**src/rtl/lr35902_pkg.sv**
```systemverilog
// Shared constants for the LR35902 interrupt path: source indices,
// vector layout and the IF/IE register select values.
package lr35902_pkg;

    localparam int VBLANK = 0;
    localparam int STAT   = 1;
    localparam int TIMER  = 2;
    localparam int SERIAL = 3;
    localparam int JOYPAD = 4;

    localparam logic [7:0] IRQ_VEC_BASE   = 8'h40;
    localparam logic [7:0] IRQ_VEC_STRIDE = 8'd8;

    localparam logic IF = 1'b0;
    localparam logic IE = 1'b1;

    function automatic logic [7:0] irq_vector(input logic [2:0] idx);
        return IRQ_VEC_BASE + IRQ_VEC_STRIDE * {5'd0, idx};
    endfunction

endpackage

```
**src/rtl/lr35902_irq_prio.sv**
```systemverilog
// Lowest-index-first priority encoder for the five interrupt sources.
// Ports: req[4:0] in; valid, idx[2:0], vec[7:0] out (vec = 0 when idle).
module lr35902_irq_prio
    import lr35902_pkg::*;
(
    input  logic [4:0] req,
    output logic       valid,
    output logic [2:0] idx,
    output logic [7:0] vec
);

    always_comb begin
        valid = 1'b0;
        idx   = 3'd0;
        // Scan downward so the lowest set bit is the last assignment.
        for (int i = 4; i >= 0; i--) begin
            if (req[i]) begin
                valid = 1'b1;
                idx   = 3'(i);
            end
        end
        vec = valid ? irq_vector(idx) : 8'h00;
    end

endmodule

```
**src/rtl/lr35902_irqctl.sv**
```systemverilog
// Interrupt controller: IF/IE registers on the CPU bus, request capture,
// prioritised request/vector to the core and IF clear on acknowledge.
// Ports: clk, reset (sync, active-high); bus din/dout/adr/read/write;
// irq_in[4:0] request pulses; ack from core; cpu_irq, cpu_vector to core.
module lr35902_irqctl
    import lr35902_pkg::*;
(
    input  logic       clk,
    input  logic       reset,
    input  logic [7:0] din,
    output logic [7:0] dout,
    input  logic       adr,
    input  logic       read,
    input  logic       write,
    input  logic [4:0] irq_in,
    input  logic       ack,
    output logic       cpu_irq,
    output logic [7:0] cpu_vector
);

    logic [4:0] if_q, if_d;
    logic [7:0] ie_q, ie_d;
    logic [7:0] dout_q, dout_d;
    logic       wp_q, wp_d;
    logic       wadr_q, wadr_d;
    logic [7:0] wdin_q, wdin_d;
    logic       read_prev_q, read_prev_d;
    logic       write_prev_q, write_prev_d;

    logic       rd_trig;
    logic       wr_trig;
    logic       pr_valid;
    logic [2:0] pr_idx;
    logic [7:0] pr_vec;

    lr35902_irq_prio u_prio (
        .req   (if_q & ie_q[4:0]),
        .valid (pr_valid),
        .idx   (pr_idx),
        .vec   (pr_vec)
    );

    assign rd_trig = read & ~read_prev_q;
    assign wr_trig = ~write & write_prev_q;

    always_comb begin
        if_d         = if_q;
        ie_d         = ie_q;
        dout_d       = dout_q;
        wp_d         = wp_q;
        wadr_d       = wadr_q;
        wdin_d       = wdin_q;
        read_prev_d  = read;
        write_prev_d = write;

        // Latched write lands one cycle after the falling edge.
        if (wp_q) begin
            wp_d = 1'b0;
            if (wadr_q == IE) begin
                ie_d = wdin_q;
            end else begin
                if_d = wdin_q[4:0];
            end
        end

        // Ack clears the bit the core saw, not one chosen after the write.
        if (ack && pr_valid) begin
            if_d = if_d & ~(5'b00001 << pr_idx);
        end

        // New requests are never lost to a clear in the same cycle.
        if_d = if_d | irq_in;

        if (wr_trig) begin
            wp_d   = 1'b1;
            wadr_d = adr;
            wdin_d = din;
        end

        if (rd_trig) begin
            dout_d = (adr == IE) ? ie_q : {3'b111, if_q};
        end
    end

    always_ff @(posedge clk) begin
        if (reset) begin
            if_q         <= 5'd0;
            ie_q         <= 8'h00;
            dout_q       <= 8'h00;
            wp_q         <= 1'b0;
            wadr_q       <= 1'b0;
            wdin_q       <= 8'h00;
            read_prev_q  <= 1'b0;
            write_prev_q <= 1'b0;
        end else begin
            if_q         <= if_d;
            ie_q         <= ie_d;
            dout_q       <= dout_d;
            wp_q         <= wp_d;
            wadr_q       <= wadr_d;
            wdin_q       <= wdin_d;
            read_prev_q  <= read_prev_d;
            write_prev_q <= write_prev_d;
        end
    end

    assign dout       = dout_q;
    assign cpu_irq    = pr_valid;
    assign cpu_vector = pr_vec;

endmodule

```
**config.mk**
```make
export PLATFORM = asap7
export DESIGN_NAME = lr35902_irqctl
export DESIGN_NICKNAME = d
export VERILOG_FILES = /design/src/rtl/lr35902_pkg.sv /design/src/rtl/lr35902_irq_prio.sv /design/src/rtl/lr35902_irqctl.sv
export SDC_FILE = /design/constraint.sdc
export NUM_CORES = 1
export LEC_CHECK = 0
export BUFFER_PORTS_ARGS = -buffer_cell BUFx2_ASAP7_75t_R
export CORE_MARGIN = 1.2
export CORE_UTILIZATION = 55
export CORNER = BC
export CTS_CLUSTER_SIZE = 12
export DETAILED_ROUTE_END_ITERATION = 10
export PLACE_DENSITY = 0.8
export SETUP_SLACK_MARGIN = 40.0
export SLEW_MARGIN = 25
export SYNTH_ARGS = -nofsm -noshare
export SYNTH_HDL_FRONTEND = slang
export SYNTH_SLANG_ARGS = --single-unit
```
**constraint.sdc**
```tcl
# times in ps, capacitances in fF
create_clock -name clk -period 320 [get_ports clk]
set_input_delay 96 -clock clk [delete_from_list [all_inputs] [get_ports clk]]
set_output_delay 96 -clock clk [all_outputs]
set_load 2 [all_outputs]
```
=== Yosys cells after proc, flatten, opt, wreduce, memory -nomap -nowiden ===
Index checks and enable logic that the tools add are counted.

* Shifts and indexed selects: 1
* Reductions and logical operators: 2
* Add/subtract/negate cells: 1
* Mux-type cells: 16
* $lt $le $gt $ge: 0
* Equality and inequality tests: 0
* $mul: 0
* Bitwise operators: 8
* Div/mod/pow operators: 0

{| class="wikitable"
|+ Operator list
! kind !! count
|-
| $mux 8 || 2
|-
| $mux 3 || 5
|-
| $mux 5 || 3
|-
| $and 5x5->5 || 2
|-
| $add 7x6->8 const A || 1
|-
| $mux 1 || 6
|-
| $not 5->5 || 1
|-
| $or 5x5->5 || 1
|-
| $shl 1x3->5 const A || 1
|-
| $and 1x1->1 || 2
|-
| $not 1->1 || 2
|-
| $reduce_and 2->1 || 1
|-
| $logic_and 1x1->1 || 1
|}

* Bits in read-only memories: 0
* Output and inout bits: 17
* RAM bits: 0
* Memories: 0
* Logic and storage cells: 36
* Register bits: 33
* Bits in latches: 0
* Bits of input ports: 19

=== Depth between registers and ports, before layout ===
Gate-level depths: netlist (run 1).

* Depth after elaboration: 11
* Depth in mapped cells: 5
* Gate-level depth less buffers: 4

=== Cells and area by module ===
From an unflattened synthesis (run 1), not the netlist that was laid out.

* Cells, all modules: 171
* Area, all modules: 22.541 um^2

{| class="wikitable"
|+ By module, submodules not included
! module !! cells an instance !! area each (um^2) !! instances !! sequential area each (um^2)
|-
| lr35902_irqctl || 153 || 21.141 || 1 || 9.623
|-
| lr35902_irq_prio || 18 || 1.400 || 1 || 0.000
|}

=== Worst setup path before layout (run 1) ===
No wires, ideal clock.

* Kind: reg-to-output
* From: register ie_q[0]
* To: output cpu_vector[6]
* Stages on the path, launching flop included: 4
* Path buffers: 1
* Required time: 224.0 ps
* Path slack: 106.0 ps
* Arrival: 118.0 ps
* Path through: DFFHQNx1 NOR2x1 OR5x1 BUFx2

* Elaborated cells on any way between the ends: 5
* Those cells by class: add/sub (1); mux (3); bitwise (1)

{| class="wikitable"
|+ RTL lines
! element !! RTL line !! source
|-
| start: declaration || lr35902_irqctl.sv:22 || <nowiki>logic [7:0] ie_q, ie_d;</nowiki>
|-
| start signal: assignment || lr35902_irqctl.sv:97 || <nowiki>ie_q <= ie_d;</nowiki>
|-
| $and 5x5->5 || lr35902_irqctl.sv:37 || <nowiki>.req (if_q & ie_q[4:0]),</nowiki>
|-
| $mux 1 || lr35902_irq_prio.sv:17 || <nowiki>if (req[i]) begin</nowiki>
|-
| net cpu_irq || lr35902_irqctl.sv:17 || <nowiki>output logic cpu_irq,</nowiki>
|-
| $mux 8 || lr35902_irq_prio.sv:22 || <nowiki>vec = valid ? irq_vector(idx) : 8'h00;</nowiki>
|-
| end: declaration || lr35902_irqctl.sv:18 || <nowiki>output logic [7:0] cpu_vector</nowiki>
|}

The timed path passes the listed nets, and every way through them passes these cells.

=== Worst setup path after layout (run 1) ===
* From: register ie_q[0]
* To: output cpu_vector[5]

* Word-level cells in the longest chain between the ends: 4
* Elaborated cells on any way between the ends: 5
* Those cells by class: add/sub (1); mux (3); bitwise (1)

{| class="wikitable"
|+ RTL lines
! element !! RTL line !! source
|-
| $and 5x5->5 (*) || lr35902_irqctl.sv:37 ||
|-
| $mux 3 || lr35902_irq_prio.sv:17 ||
|-
| $add 7x6->8 || lr35902_pkg.sv:18 || <nowiki>return IRQ_VEC_BASE + IRQ_VEC_STRIDE * {5'd0, idx};</nowiki>
|-
| $mux 8 (*) || lr35902_irq_prio.sv:22 ||
|}

Every way passes the cells marked *; elsewhere a longest branch is shown, timed or not.

==> results.sh, run 1 <==
export IMPL_place_area_um2=24.7
export IMPL_hold_viol=0
export IMPL_detail_route_antenna_nets=0
export IMPL_nets=212
export IMPL_power_density_mw_per_mm2=11700
export IMPL_p_leak_nw=14.6
export IMPL_core_um2=37.2
export IMPL_fill_cells=201
export IMPL_die_height_um=8.73
export IMPL_numCtsBuffers=5
export IMPL_setup_viol=0
export IMPL_synth_flop_cell="DFFHQNx1"
export IMPL_cts_setup_buffers=0
export IMPL_cts_root_buf="BUFx2"
export IMPL_vias_per_cell=5.98
export IMPL_hpwlAfterDp_um=277
export IMPL_grt_pass1_wl_um=604
export IMPL_timing_fmax_mhz=3860
export IMPL_whs_ps=40.5
export IMPL_ys_seq_area_share_pct=43.7
export IMPL_row_count=22
export IMPL_slew_headroom_pct=74.6
export IMPL_seq_area_um2=9.62
export IMPL_cts_path_max_buffers=2
export IMPL_overflow=0
export IMPL_antennaDiodeCount=0
export IMPL_status="finished clean"
export IMPL_final_setup_skew_ps=3.49
export IMPL_slowest_stage="DFFHQNx1"
export IMPL_hold_path_class="reg2reg"
export IMPL_path_max_fanout=6
export IMPL_worstSetupEndpointType="output pin"
export IMPL_postSynthAreaPerCell_um2=0.134
export IMPL_peakVddDrop_mv=3.45
export IMPL_multi_input_area_um2=10.4
export IMPL_routedWlPerCell_um=1.50
export IMPL_timing_final_crit_share_pct=81.0
export IMPL_wl_um=356
export IMPL_slew_violations=0
export IMPL_syn_to_final_growth_pct=15.0
export IMPL_routabilityCongestion=0.494
export IMPL_first_pass_iters=2
export IMPL_fin_area_um2=25.3
export IMPL_ctsHoldBuffers=0
export IMPL_drtIter0Drc=12
export IMPL_synth_top_area_share_pct=43.7
export IMPL_final_util_pct=68.1
export IMPL_cts_sinks=33
export IMPL_clock_latency_ps=38
export IMPL_synth_area_leaders="DFFHQNx1 44%, OA211x2 12%, AOI211x1 7.9%, NAND2x1 7.5%, INVx1 4.6%"
export IMPL_pin_count=36
export IMPL_cts_tree="done"
export IMPL_synth_cell_types=21
export IMPL_max_cap_violations=0
export IMPL_drcViolationCount=0
export IMPL_rsz0062_at_grt="false"
export IMPL_tns_ps=0
export IMPL_synth_cells=165
export IMPL_synth_top_area_cell="DFFHQNx1"
export IMPL_cts_htree_levels=2
export IMPL_worst_setup_path_start_kind="flop"
export IMPL_io_buffers=31
export IMPL_ys_ff_latch=33
export IMPL_drive_gt1_share_pct=42.3
export IMPL_grt_start_max_net_pins=21
export IMPL_die_w_um=8.73
export IMPL_worstSetupPathType="reg2out"
export IMPL_num_vias=1423
export IMPL_synth_area_um2=22.0
export IMPL_clk_pin_slew_ps=24
export IMPL_synthArstFlopShare_pct=0
export IMPL_grt_usage_pct=6.14
export IMPL_crit_chain="OA22x2 > AND4x2 > BUFx2"
export IMPL_finalCriticalPeriod_ps=259
export IMPL_synth_warnings=1
export IMPL_crit_required_ps=224
export IMPL_crit_arrival_ps=163
export IMPL_start_util_pct=59.2
export IMPL_max_stage_delay_ps=53
export IMPL_worstMarginPinSlew_ps=81.2
export IMPL_ctsResizeCount=0
export IMPL_die_area_um2=76.2
export IMPL_grt_pass1_vias=1425
## where the power goes
group          total (mW)  switching (mW)  internal, mW
clock network      0.0871          0.0530        0.0341
registers           0.171         0.00771         0.163
logic              0.0380          0.0185        0.0195
## worst max-delay path: cells and delay by family, from the launching register on
| kind | cells | cell delay (ps) |
|---|---|---|
| and+or+nand+nor | 1 | 27 |
| AOI/OAI and AO/OA | 1 | 28 |
| buffers and inverters | 1 | 16 |
| DFF | 1 | 53 |
## registers in the layout, indices dropped and copies added (netlist names)
signal and count:
write_prev_q 1, wp_q 1, dout 8, if_q 5
ie_q 8, wdin_q 8, read_prev_q 1, wadr_q 1
## per-layer routing
| metal | wire (um) | global-route usage [%] |
|---|---|---|
| M7 | 0 | 0 |
| M6 | 0 | 0 |
| M5 | 20 | 3.32 |
| M4 | 27 | 2.40 |
| M3 | 159 | 11.3 |
| M2 | 148 | 13.2 |
## logic make-up (layout without fill, tap and decap cells)
group | Yosys count | in the layout | share of synthesized area, %
flops | 33 | 33 | 43.7
compound gates | 45 | 45 | 26.5
other cells | 1 | 4 | 0.199
simple gates | 50 | 50 | 20.5
buf+inv | 36 | 62 | 9.07
## synth_stat cells, types with 3 or more instances
| cell | n |
|---|---|
| AOI211x1 | 10 |
| AND3x1 | 9 |
| INVx1 | 23 |
| OR2x2 | 8 |
| DFFHQNx1 | 33 |
| AOI21x1 | 3 |
| AND2x2 | 4 |
| BUFx3 | 3 |
| OA211x2 | 22 |
| BUFx2 | 10 |
| OA21x2 | 4 |
| NAND2x1 | 19 |
| NOR2x1 | 6 |
## cell type report
cell class	instances	area share, %
Multi-Input combinational cell	95	40.9
Sequential cell	33	38.0
Timing Repair Buffer	31	8.92
Tap cell	44	5.06
Inverter	23	3.97
Clock buffer	7	2.19
Tie cell	4	0.690
Clock inverter	1	0.288
## cells in the final DEF (no fill, tap or decap), types with 2 or more instances in the layout
| cell type | n |
|---|---|
| NOR2x1 | 6 |
| NAND2x1 | 19 |
| OR2x2 | 8 |
| BUFx2 | 37 |
| AO21x1 | 2 |
| AND3x1 | 9 |
| AOI21x1 | 3 |
| DFFHQNx1 | 33 |
| OA21x2 | 4 |
| AND4x2 | 2 |
| AO221x1 | 2 |
| TIELOx1 | 4 |
| INVx1 | 23 |
| AND2x2 | 4 |
| OA211x2 | 22 |
| AOI211x1 | 10 |
## through the flow
step | setup WS (ps) | instances | power (mW)
finish | 60.8 | 238 | 0.296
global route | 54.4 | 238 | 0.306
floorplan | 106 | 168 | 0.206
detailed placement | 86.8 | 230 | 0.215
CTS | 60.8 | 238 | 0.298
global placement | 88.1 | 230 | 0.215
## final timing paths
kind,startpoint,endpoint,slack (ps),cells past startpoint
max,ie_q[0],cpu_vector[5],61,3
min,dout[0],dout[0],41,1
max reg2reg,wadr_q,ie_q[1],176,3
min reg2reg,dout[0],dout[0],41,1
No activity file was read; power rests on OpenSTA's default activity.
==> inputs of run 2 (changes only) <==
--- a/config.mk
+++ b/config.mk
@@ -5,13 +5,14 @@
 export SDC_FILE = /design/constraint.sdc
 export NUM_CORES = 1
 export LEC_CHECK = 0
+export ABC_AREA = 1
 export BUFFER_PORTS_ARGS = -buffer_cell BUFx2_ASAP7_75t_R
 export CORE_MARGIN = 1.2
 export CORE_UTILIZATION = 55
 export CORNER = BC
 export CTS_CLUSTER_SIZE = 12
 export DETAILED_ROUTE_END_ITERATION = 10
-export PLACE_DENSITY = 0.8
+export PLACE_DENSITY = 0.79
 export SETUP_SLACK_MARGIN = 40.0
 export SLEW_MARGIN = 25
 export SYNTH_ARGS = -nofsm -noshare
==> constraint.sdc (replaced) <==
# times in ps, capacitances in fF
create_clock -name clk -period 270 [get_ports clk]
set_input_delay 81 -clock clk [delete_from_list [all_inputs] [get_ports clk]]
set_output_delay 81 -clock clk [all_outputs]
set_load 2 [all_outputs]
==> results.sh, run 2 <==
export IMPL_status="finished clean"
export IMPL_io_buffers=31
export IMPL_cts_root_buf="BUFx2"
export IMPL_ff2ff_setup_slack_ps=115
export IMPL_clk_pin_slew_ps=24
export IMPL_peakVddDrop_mv=4.82
export IMPL_yosysMostFrequentCell="DFFHQNx1"
export IMPL_cts_path_max_buffers=2
export IMPL_path_max_fanout=3
export IMPL_crit_arrival_ps=158
export IMPL_p_leak_nw=17.7
export IMPL_numCtsBuffers=5
export IMPL_start_util_pct=58.6
export IMPL_cts_tree="done"
export IMPL_final_setup_skew_ps=2.79
export IMPL_routedWlPerCell_um=1.47
export IMPL_total_power_uw=360
export IMPL_detail_route_antenna_nets=0
export IMPL_hold_path_class="reg2reg"
export IMPL_die_height_um=8.95
export IMPL_drtIter0Drc=28
export IMPL_cp_top_family="buffers and inverters"
export IMPL_first_pass_iters=2
export IMPL_synth_comb_area_leader="compound AO/OA/AOI/OAI gates"
export IMPL_cts_sinks=33
export IMPL_slew_headroom_pct=81.0
export IMPL_synthArstFlopShare_pct=0
export IMPL_synth_xor_area_share_pct=0
export IMPL_hold_viol=0
export IMPL_synth_warnings=1
export IMPL_synth_top_area_cell="DFFHQNx1"
export IMPL_setup_viol=0
export IMPL_worstSetupEndpointType="output pin"
export IMPL_pin_count=36
export IMPL_synth_top_area_share_pct=40.8
export IMPL_synth_cells=182
export IMPL_ys_seq_area_share_pct=40.8
export IMPL_core_um2=40.2
export IMPL_timing_fmax_mhz=4180
export IMPL_worstSetupPathType="reg2out"
export IMPL_rsz0062_at_grt="true"
export IMPL_crit_required_ps=189
export IMPL_overflow=0
export IMPL_postSynthAreaPerCell_um2=0.130
export IMPL_grt_usage_pct=6.68
export IMPL_die_w_um=8.95
export IMPL_final_common_cell="BUFx2"
export IMPL_ys_ff_latch=33
export IMPL_synthTopCellsByCount="33 x DFFHQNx1, 32 x INVx1, 28 x NAND2x1, 22 x OA211x2"
export IMPL_routabilityCongestion=0.487
export IMPL_tns_ps=0
export IMPL_synth_simple_area_share_pct=21.3
export IMPL_fill_cells=225
export IMPL_wl_um=407
export IMPL_max_cap_violations=0
export IMPL_worstMarginPinSlew_ps=60.7
export IMPL_max_stage_delay_ps=44
export IMPL_hpwlAfterDp_um=292
export IMPL_whs_path_depth=1
export IMPL_synth_flop_cell="DFFHQNx1"
export IMPL_finalCriticalPeriod_ps=239
export IMPL_min_from="dout[4]"
export IMPL_vias_per_cell=5.75
export IMPL_power_density_mw_per_mm2=12700
export IMPL_reg2reg_from="ie_q[2]"
export IMPL_ctsHoldBuffers=0
export IMPL_row_count=23
export IMPL_crit_chain="INVx1 > NAND2x1 > INVx1 > NAND2x2 > INVx2 > BUFx3"
export IMPL_crit_top_cell="INVx1"
export IMPL_die_area_um2=80.0
export IMPL_slew_violations=0
export IMPL_drcViolationCount=0
export IMPL_drive_gt1_share_pct=44.2
export IMPL_rr_worst_depth=7
export IMPL_synth_area_um2=23.6
export IMPL_regToRegEndpoint="dout[2]"
export IMPL_synth_area_leaders="DFFHQNx1 41%, OA211x2 11%, NAND2x1 10%, AOI211x1 5.9%, INVx1 5.9%"
export IMPL_synth_compound_area_share_pct=25.0
export IMPL_yosys_area_share_adder_pct=0
export IMPL_antennaDiodeCount=0
export IMPL_syn_to_final_growth_pct=20.4
export IMPL_clock_latency_ps=38
export IMPL_final_cell_mix="32 x BUFx2, 31 x INVx1, 31 x DFFHQNx1"
export IMPL_slowest_stage="DFFHQNx1"
export IMPL_cts_htree_levels=2
export IMPL_holdPathEnd="dout[4]"
export IMPL_grt_start_max_net_pins=20
export IMPL_timing_final_crit_share_pct=88.6
export IMPL_grt_pass1_vias=1537
export IMPL_grt_pass1_wl_um=674
export IMPL_synth_cell_types=23
export IMPL_critical_path_buf_inv_count=4
export IMPL_nets=249
export IMPL_num_vias=1593
export IMPL_worst_setup_path_start_kind="flop"
-- run 2: changes by cell type in the layout (fill, tap and decap cells not counted), sizes merged, moves of 2 or more --
cell    change
NAND2      +10
NOR2        +7
INV        +12
AO21        +3
OR2         -6
AND4        -2
AOI21       +2
AND3        -6
AO221       -3
AOI211      -2
OA21        -2
OAI21       +6
BUF        +20
-- run 2: timing repair --
item	CTS	global route
setup buffers	13	6
setup endpoints to repair	5	5
gates resized for setup	8	1
pin swaps	2	4
-- run 2: power by group --
| group | internal (mW) | switching, mW | total (mW) |
|---|---|---|---|
| Clock | 0.0405 | 0.0645 | 0.105 |
| Sequential | 0.193 | 0.00699 | 0.200 |
| Combinational | 0.0268 | 0.0279 | 0.0547 |
| Total | 0.261 | 0.0994 | 0.360 |
-- run 2: per-stage QoR --
step           hold slack [ps]  area, um^2  cells  util [%]  setup slack [ps]
2_1_floorplan             39.0        23.7    185         -              66.9
3_3_place_gp              40.3        26.0    250      64.5              65.8
3_5_place_dp              40.1        26.0    250      64.5              62.8
4_1_cts                   41.1        27.8    271      69.2              28.0
5_1_grt                   42.4        28.4    277      70.5              23.3
6_report                  40.7        28.4    277      70.5              30.8
-- run 2: worst register-to-register path, stage by stage, from the launching register on --
cell      delay [ps]
DFFHQNx2          49
BUFx3             17
BUFx3             12
BUFx3             13
INVx1              7
NAND2x1            6
OA211x2           29
AOI211x1          11
-- run 2: logic make-up (layout without fill, tap and decap cells) --
kind of cell / after synthesis / in the layout
simple gates: 52 / 52
other cells: 1 / 4
compound gates: 48 / 48
buf+inv: 48 / 94
flops: 33 / 33
-- run 2: cell type report --
type                            instances  area, um^2  area share, %
Clock buffer                            7       0.554           1.95
Timing Repair Buffer                   51        4.08           14.4
Clock inverter                          1      0.0729          0.257
Tie cell                                4       0.175          0.616
Multi-Input combinational cell        100        10.9           38.4
Tap cell                               46        1.34           4.73
Inverter                               35        1.60           5.65
Sequential cell                        33        9.65           34.0
-- run 2: worst max-delay path by stage --
stage / from / endpoint / slack (ps) / cells after the start
after floorplan: if_q[1] / cpu_vector[6] / 67 / 5
after global placement: if_q[1] / cpu_vector[5] / 66 / 6
after detailed placement: if_q[1] / cpu_vector[5] / 63 / 6
after CTS: if_q[1] / cpu_vector[5] / 28 / 6
after global routing: if_q[1] / cpu_vector[5] / 23 / 6
final: ie_q[4] / cpu_vector[5] / 31 / 6
-- run 2: metal layers --
| metal | up-vias | share of wire [%] | wire length [um] | global-route usage [%] |
|---|---|---|---|---|
| M1 | 669 | - | - | - |
| M2 | 819 | 36 | 145 | 13.4 |
| M3 | 80 | 48 | 195 | 13.0 |
| M4 | 25 | 10 | 42 | 3.28 |
| M5 | 0 | 5.4 | 22 | 3.10 |
| M6 | 0 | 0 | 0 | 0 |
| M7 | - | 0 | 0 | 0 |
==> inputs of run 3 (changes only) <==
--- a/config.mk
+++ b/config.mk
@@ -8,11 +8,11 @@
 export ABC_AREA = 1
 export BUFFER_PORTS_ARGS = -buffer_cell BUFx2_ASAP7_75t_R
 export CORE_MARGIN = 1.2
-export CORE_UTILIZATION = 55
+export CORE_UTILIZATION = 45
 export CORNER = BC
 export CTS_CLUSTER_SIZE = 12
 export DETAILED_ROUTE_END_ITERATION = 10
-export PLACE_DENSITY = 0.79
+export PLACE_DENSITY = 0.67
 export SETUP_SLACK_MARGIN = 40.0
 export SLEW_MARGIN = 25
 export SYNTH_ARGS = -nofsm -noshare
==> results.sh, run 3 (synthesis results as in run 2) <==
export IMPL_detail_route_antenna_nets=0
export IMPL_overflow=0
export IMPL_finalCriticalPeriod_ps=242
export IMPL_crit_required_ps=189
export IMPL_hold_path_class="reg2reg"
export IMPL_slew_headroom_pct=81.5
export IMPL_tns_ps=0
export IMPL_pin_count=36
export IMPL_max_stage_delay_ps=50
export IMPL_grt_usage_pct=5.93
export IMPL_worstMarginPinSlew_ps=59.1
export IMPL_fin_cells=279
export IMPL_routedWlPerCell_um=1.52
export IMPL_cts_path_max_buffers=2
export IMPL_die_w_um=9.64
export IMPL_cp_top_family="simple AND/OR/NAND/NOR gates"
export IMPL_die_area_um2=92.9
export IMPL_ctsHoldBuffers=0
export IMPL_worst_setup_path_start_kind="flop"
export IMPL_m2_usage_pct=11.9
export IMPL_grtUsagem3_pct=11.8
export IMPL_antennaDiodeCount=0
export IMPL_slew_violations=0
export IMPL_rsz0062_at_grt="true"
export IMPL_start_util_pct=46.8
export IMPL_row_count=26
export IMPL_status="finished clean"
export IMPL_die_height_um=9.64
export IMPL_clock_latency_ps=37
export IMPL_worstSetupPathType="reg2out"
export IMPL_io_buffers=31
export IMPL_crit_arrival_ps=161
export IMPL_peakVddDrop_mv=3.28
export IMPL_worstSetupEndpointType="output pin"
export IMPL_slowest_stage="DFFHQNx1"
export IMPL_routabilityCongestion=0.538
export IMPL_nets=245
export IMPL_grt_pass1_wl_um=693
export IMPL_max_cap_violations=0
export IMPL_first_pass_iters=3
export IMPL_grt_use_m4_pct=3.06
export IMPL_syn_to_final_growth_pct=19.6
export IMPL_pwr_share_seq_pct=55.9
export IMPL_drtIter0Drc=19
export IMPL_path_max_fanout=4
export IMPL_numCtsBuffers=5
export IMPL_timing_final_crit_share_pct=89.5
export IMPL_cts_sinks=33
export IMPL_hpwlAfterDp_um=309
export IMPL_p_leak_nw=17.2
export IMPL_final_setup_skew_ps=2.68
export IMPL_cts_htree_levels=2
export IMPL_final_util_pct=55.9
export IMPL_num_vias=1595
export IMPL_internal_power_uw=260
export IMPL_dp_cells=256
export IMPL_setup_viol=0
export IMPL_power_switching_uw=98.7
export IMPL_clkPwrFrac_pct=29.0
export IMPL_power_density_mw_per_mm2=12700
export IMPL_wl_um=423
export IMPL_pwr_share_comb_pct=15.0
export IMPL_p_sw_share_pct=27.5
export IMPL_clk_pin_slew_ps=23
export IMPL_crit_top_cell="NOR2x2"
export IMPL_timing_fmax_mhz=4140
export IMPL_drive_gt1_share_pct=42.7
export IMPL_crit_chain="NOR2x2 > NOR2x2 > AND2x4 > NAND2x2 > INVx1 > BUFx3"
export IMPL_final_cell_mix="32 x INVx1, 32 x BUFx2, 31 x DFFHQNx1"
export IMPL_cts_root_buf="BUFx2"
export IMPL_core_um2=50.4
export IMPL_cts_tree="done"
export IMPL_drcViolationCount=0
export IMPL_grt_start_max_net_pins=20
export IMPL_vias_per_cell=5.72
export IMPL_top_usage_layer="M2"
export IMPL_critical_path_buf_inv_count=2
export IMPL_grt_pass1_vias=1624
export IMPL_hold_viol=0
==> run 3: final timing paths <==
path,start,endpoint,slack [ps],cells after the start
setup reg to reg,if_q[0],if_q[1],109,8
hold reg to reg,dout[3],dout[3],41,1
setup / recovery,if_q[0],cpu_vector[5],28,6
hold / removal,dout[3],dout[3],41,1
==> run 3: per-layer routing <==
| layer | up-vias | wire length, um |
|---|---|---|
| M7 | - | 0 |
| M6 | 0 | 0 |
| M5 | 0 | 17 |
| M4 | 23 | 39 |
| M3 | 73 | 203 |
| M2 | 838 | 163 |
| M1 | 661 | - |
==> run 3: what timing repair did <==
action,in CTS,in global routing
setup endpoints to repair,5,5
gates resized for setup,8,0
endpoints found under the hold margin,0,0
setup buffers,13,2
pin swaps,4,5
==> run 3: metrics by stage <==
step	hold WS, ps	power [mW]	worst slack, ps	cell area [um^2]
5_1_grt	43.2	0.369	21.4	28.2
4_1_cts	41.7	0.360	26.3	28.0
2_1_floorplan	39.0	0.247	66.9	23.7
3_5_place_dp	40.7	0.258	63.7	26.1
6_report	41.1	0.358	28.3	28.2
3_3_place_gp	40.3	0.258	65.5	26.1
==> run 3: power by group through the flow <==
stage	sequential (mW)	combinational, mW	clock, mW
6_report	0.200	0.0538	0.104
3_5_place_dp	0.208	0.0501	0
2_1_floorplan	0.207	0.0400	0
4_1_cts	0.200	0.0539	0.105
3_3_place_gp	0.208	0.0497	0
5_1_grt	0.201	0.0569	0.111
==> run 3: area by class of cell <==
type	count	area [um^2]
multi-input combinational	100	10.9
tap	52	1.52
clock buffer	7	0.554
clock inverter	1	0.0729
fill	289	22.2
tie	4	0.175
inverter	35	1.59
timing repair buffer	47	3.73
sequential	33	9.65
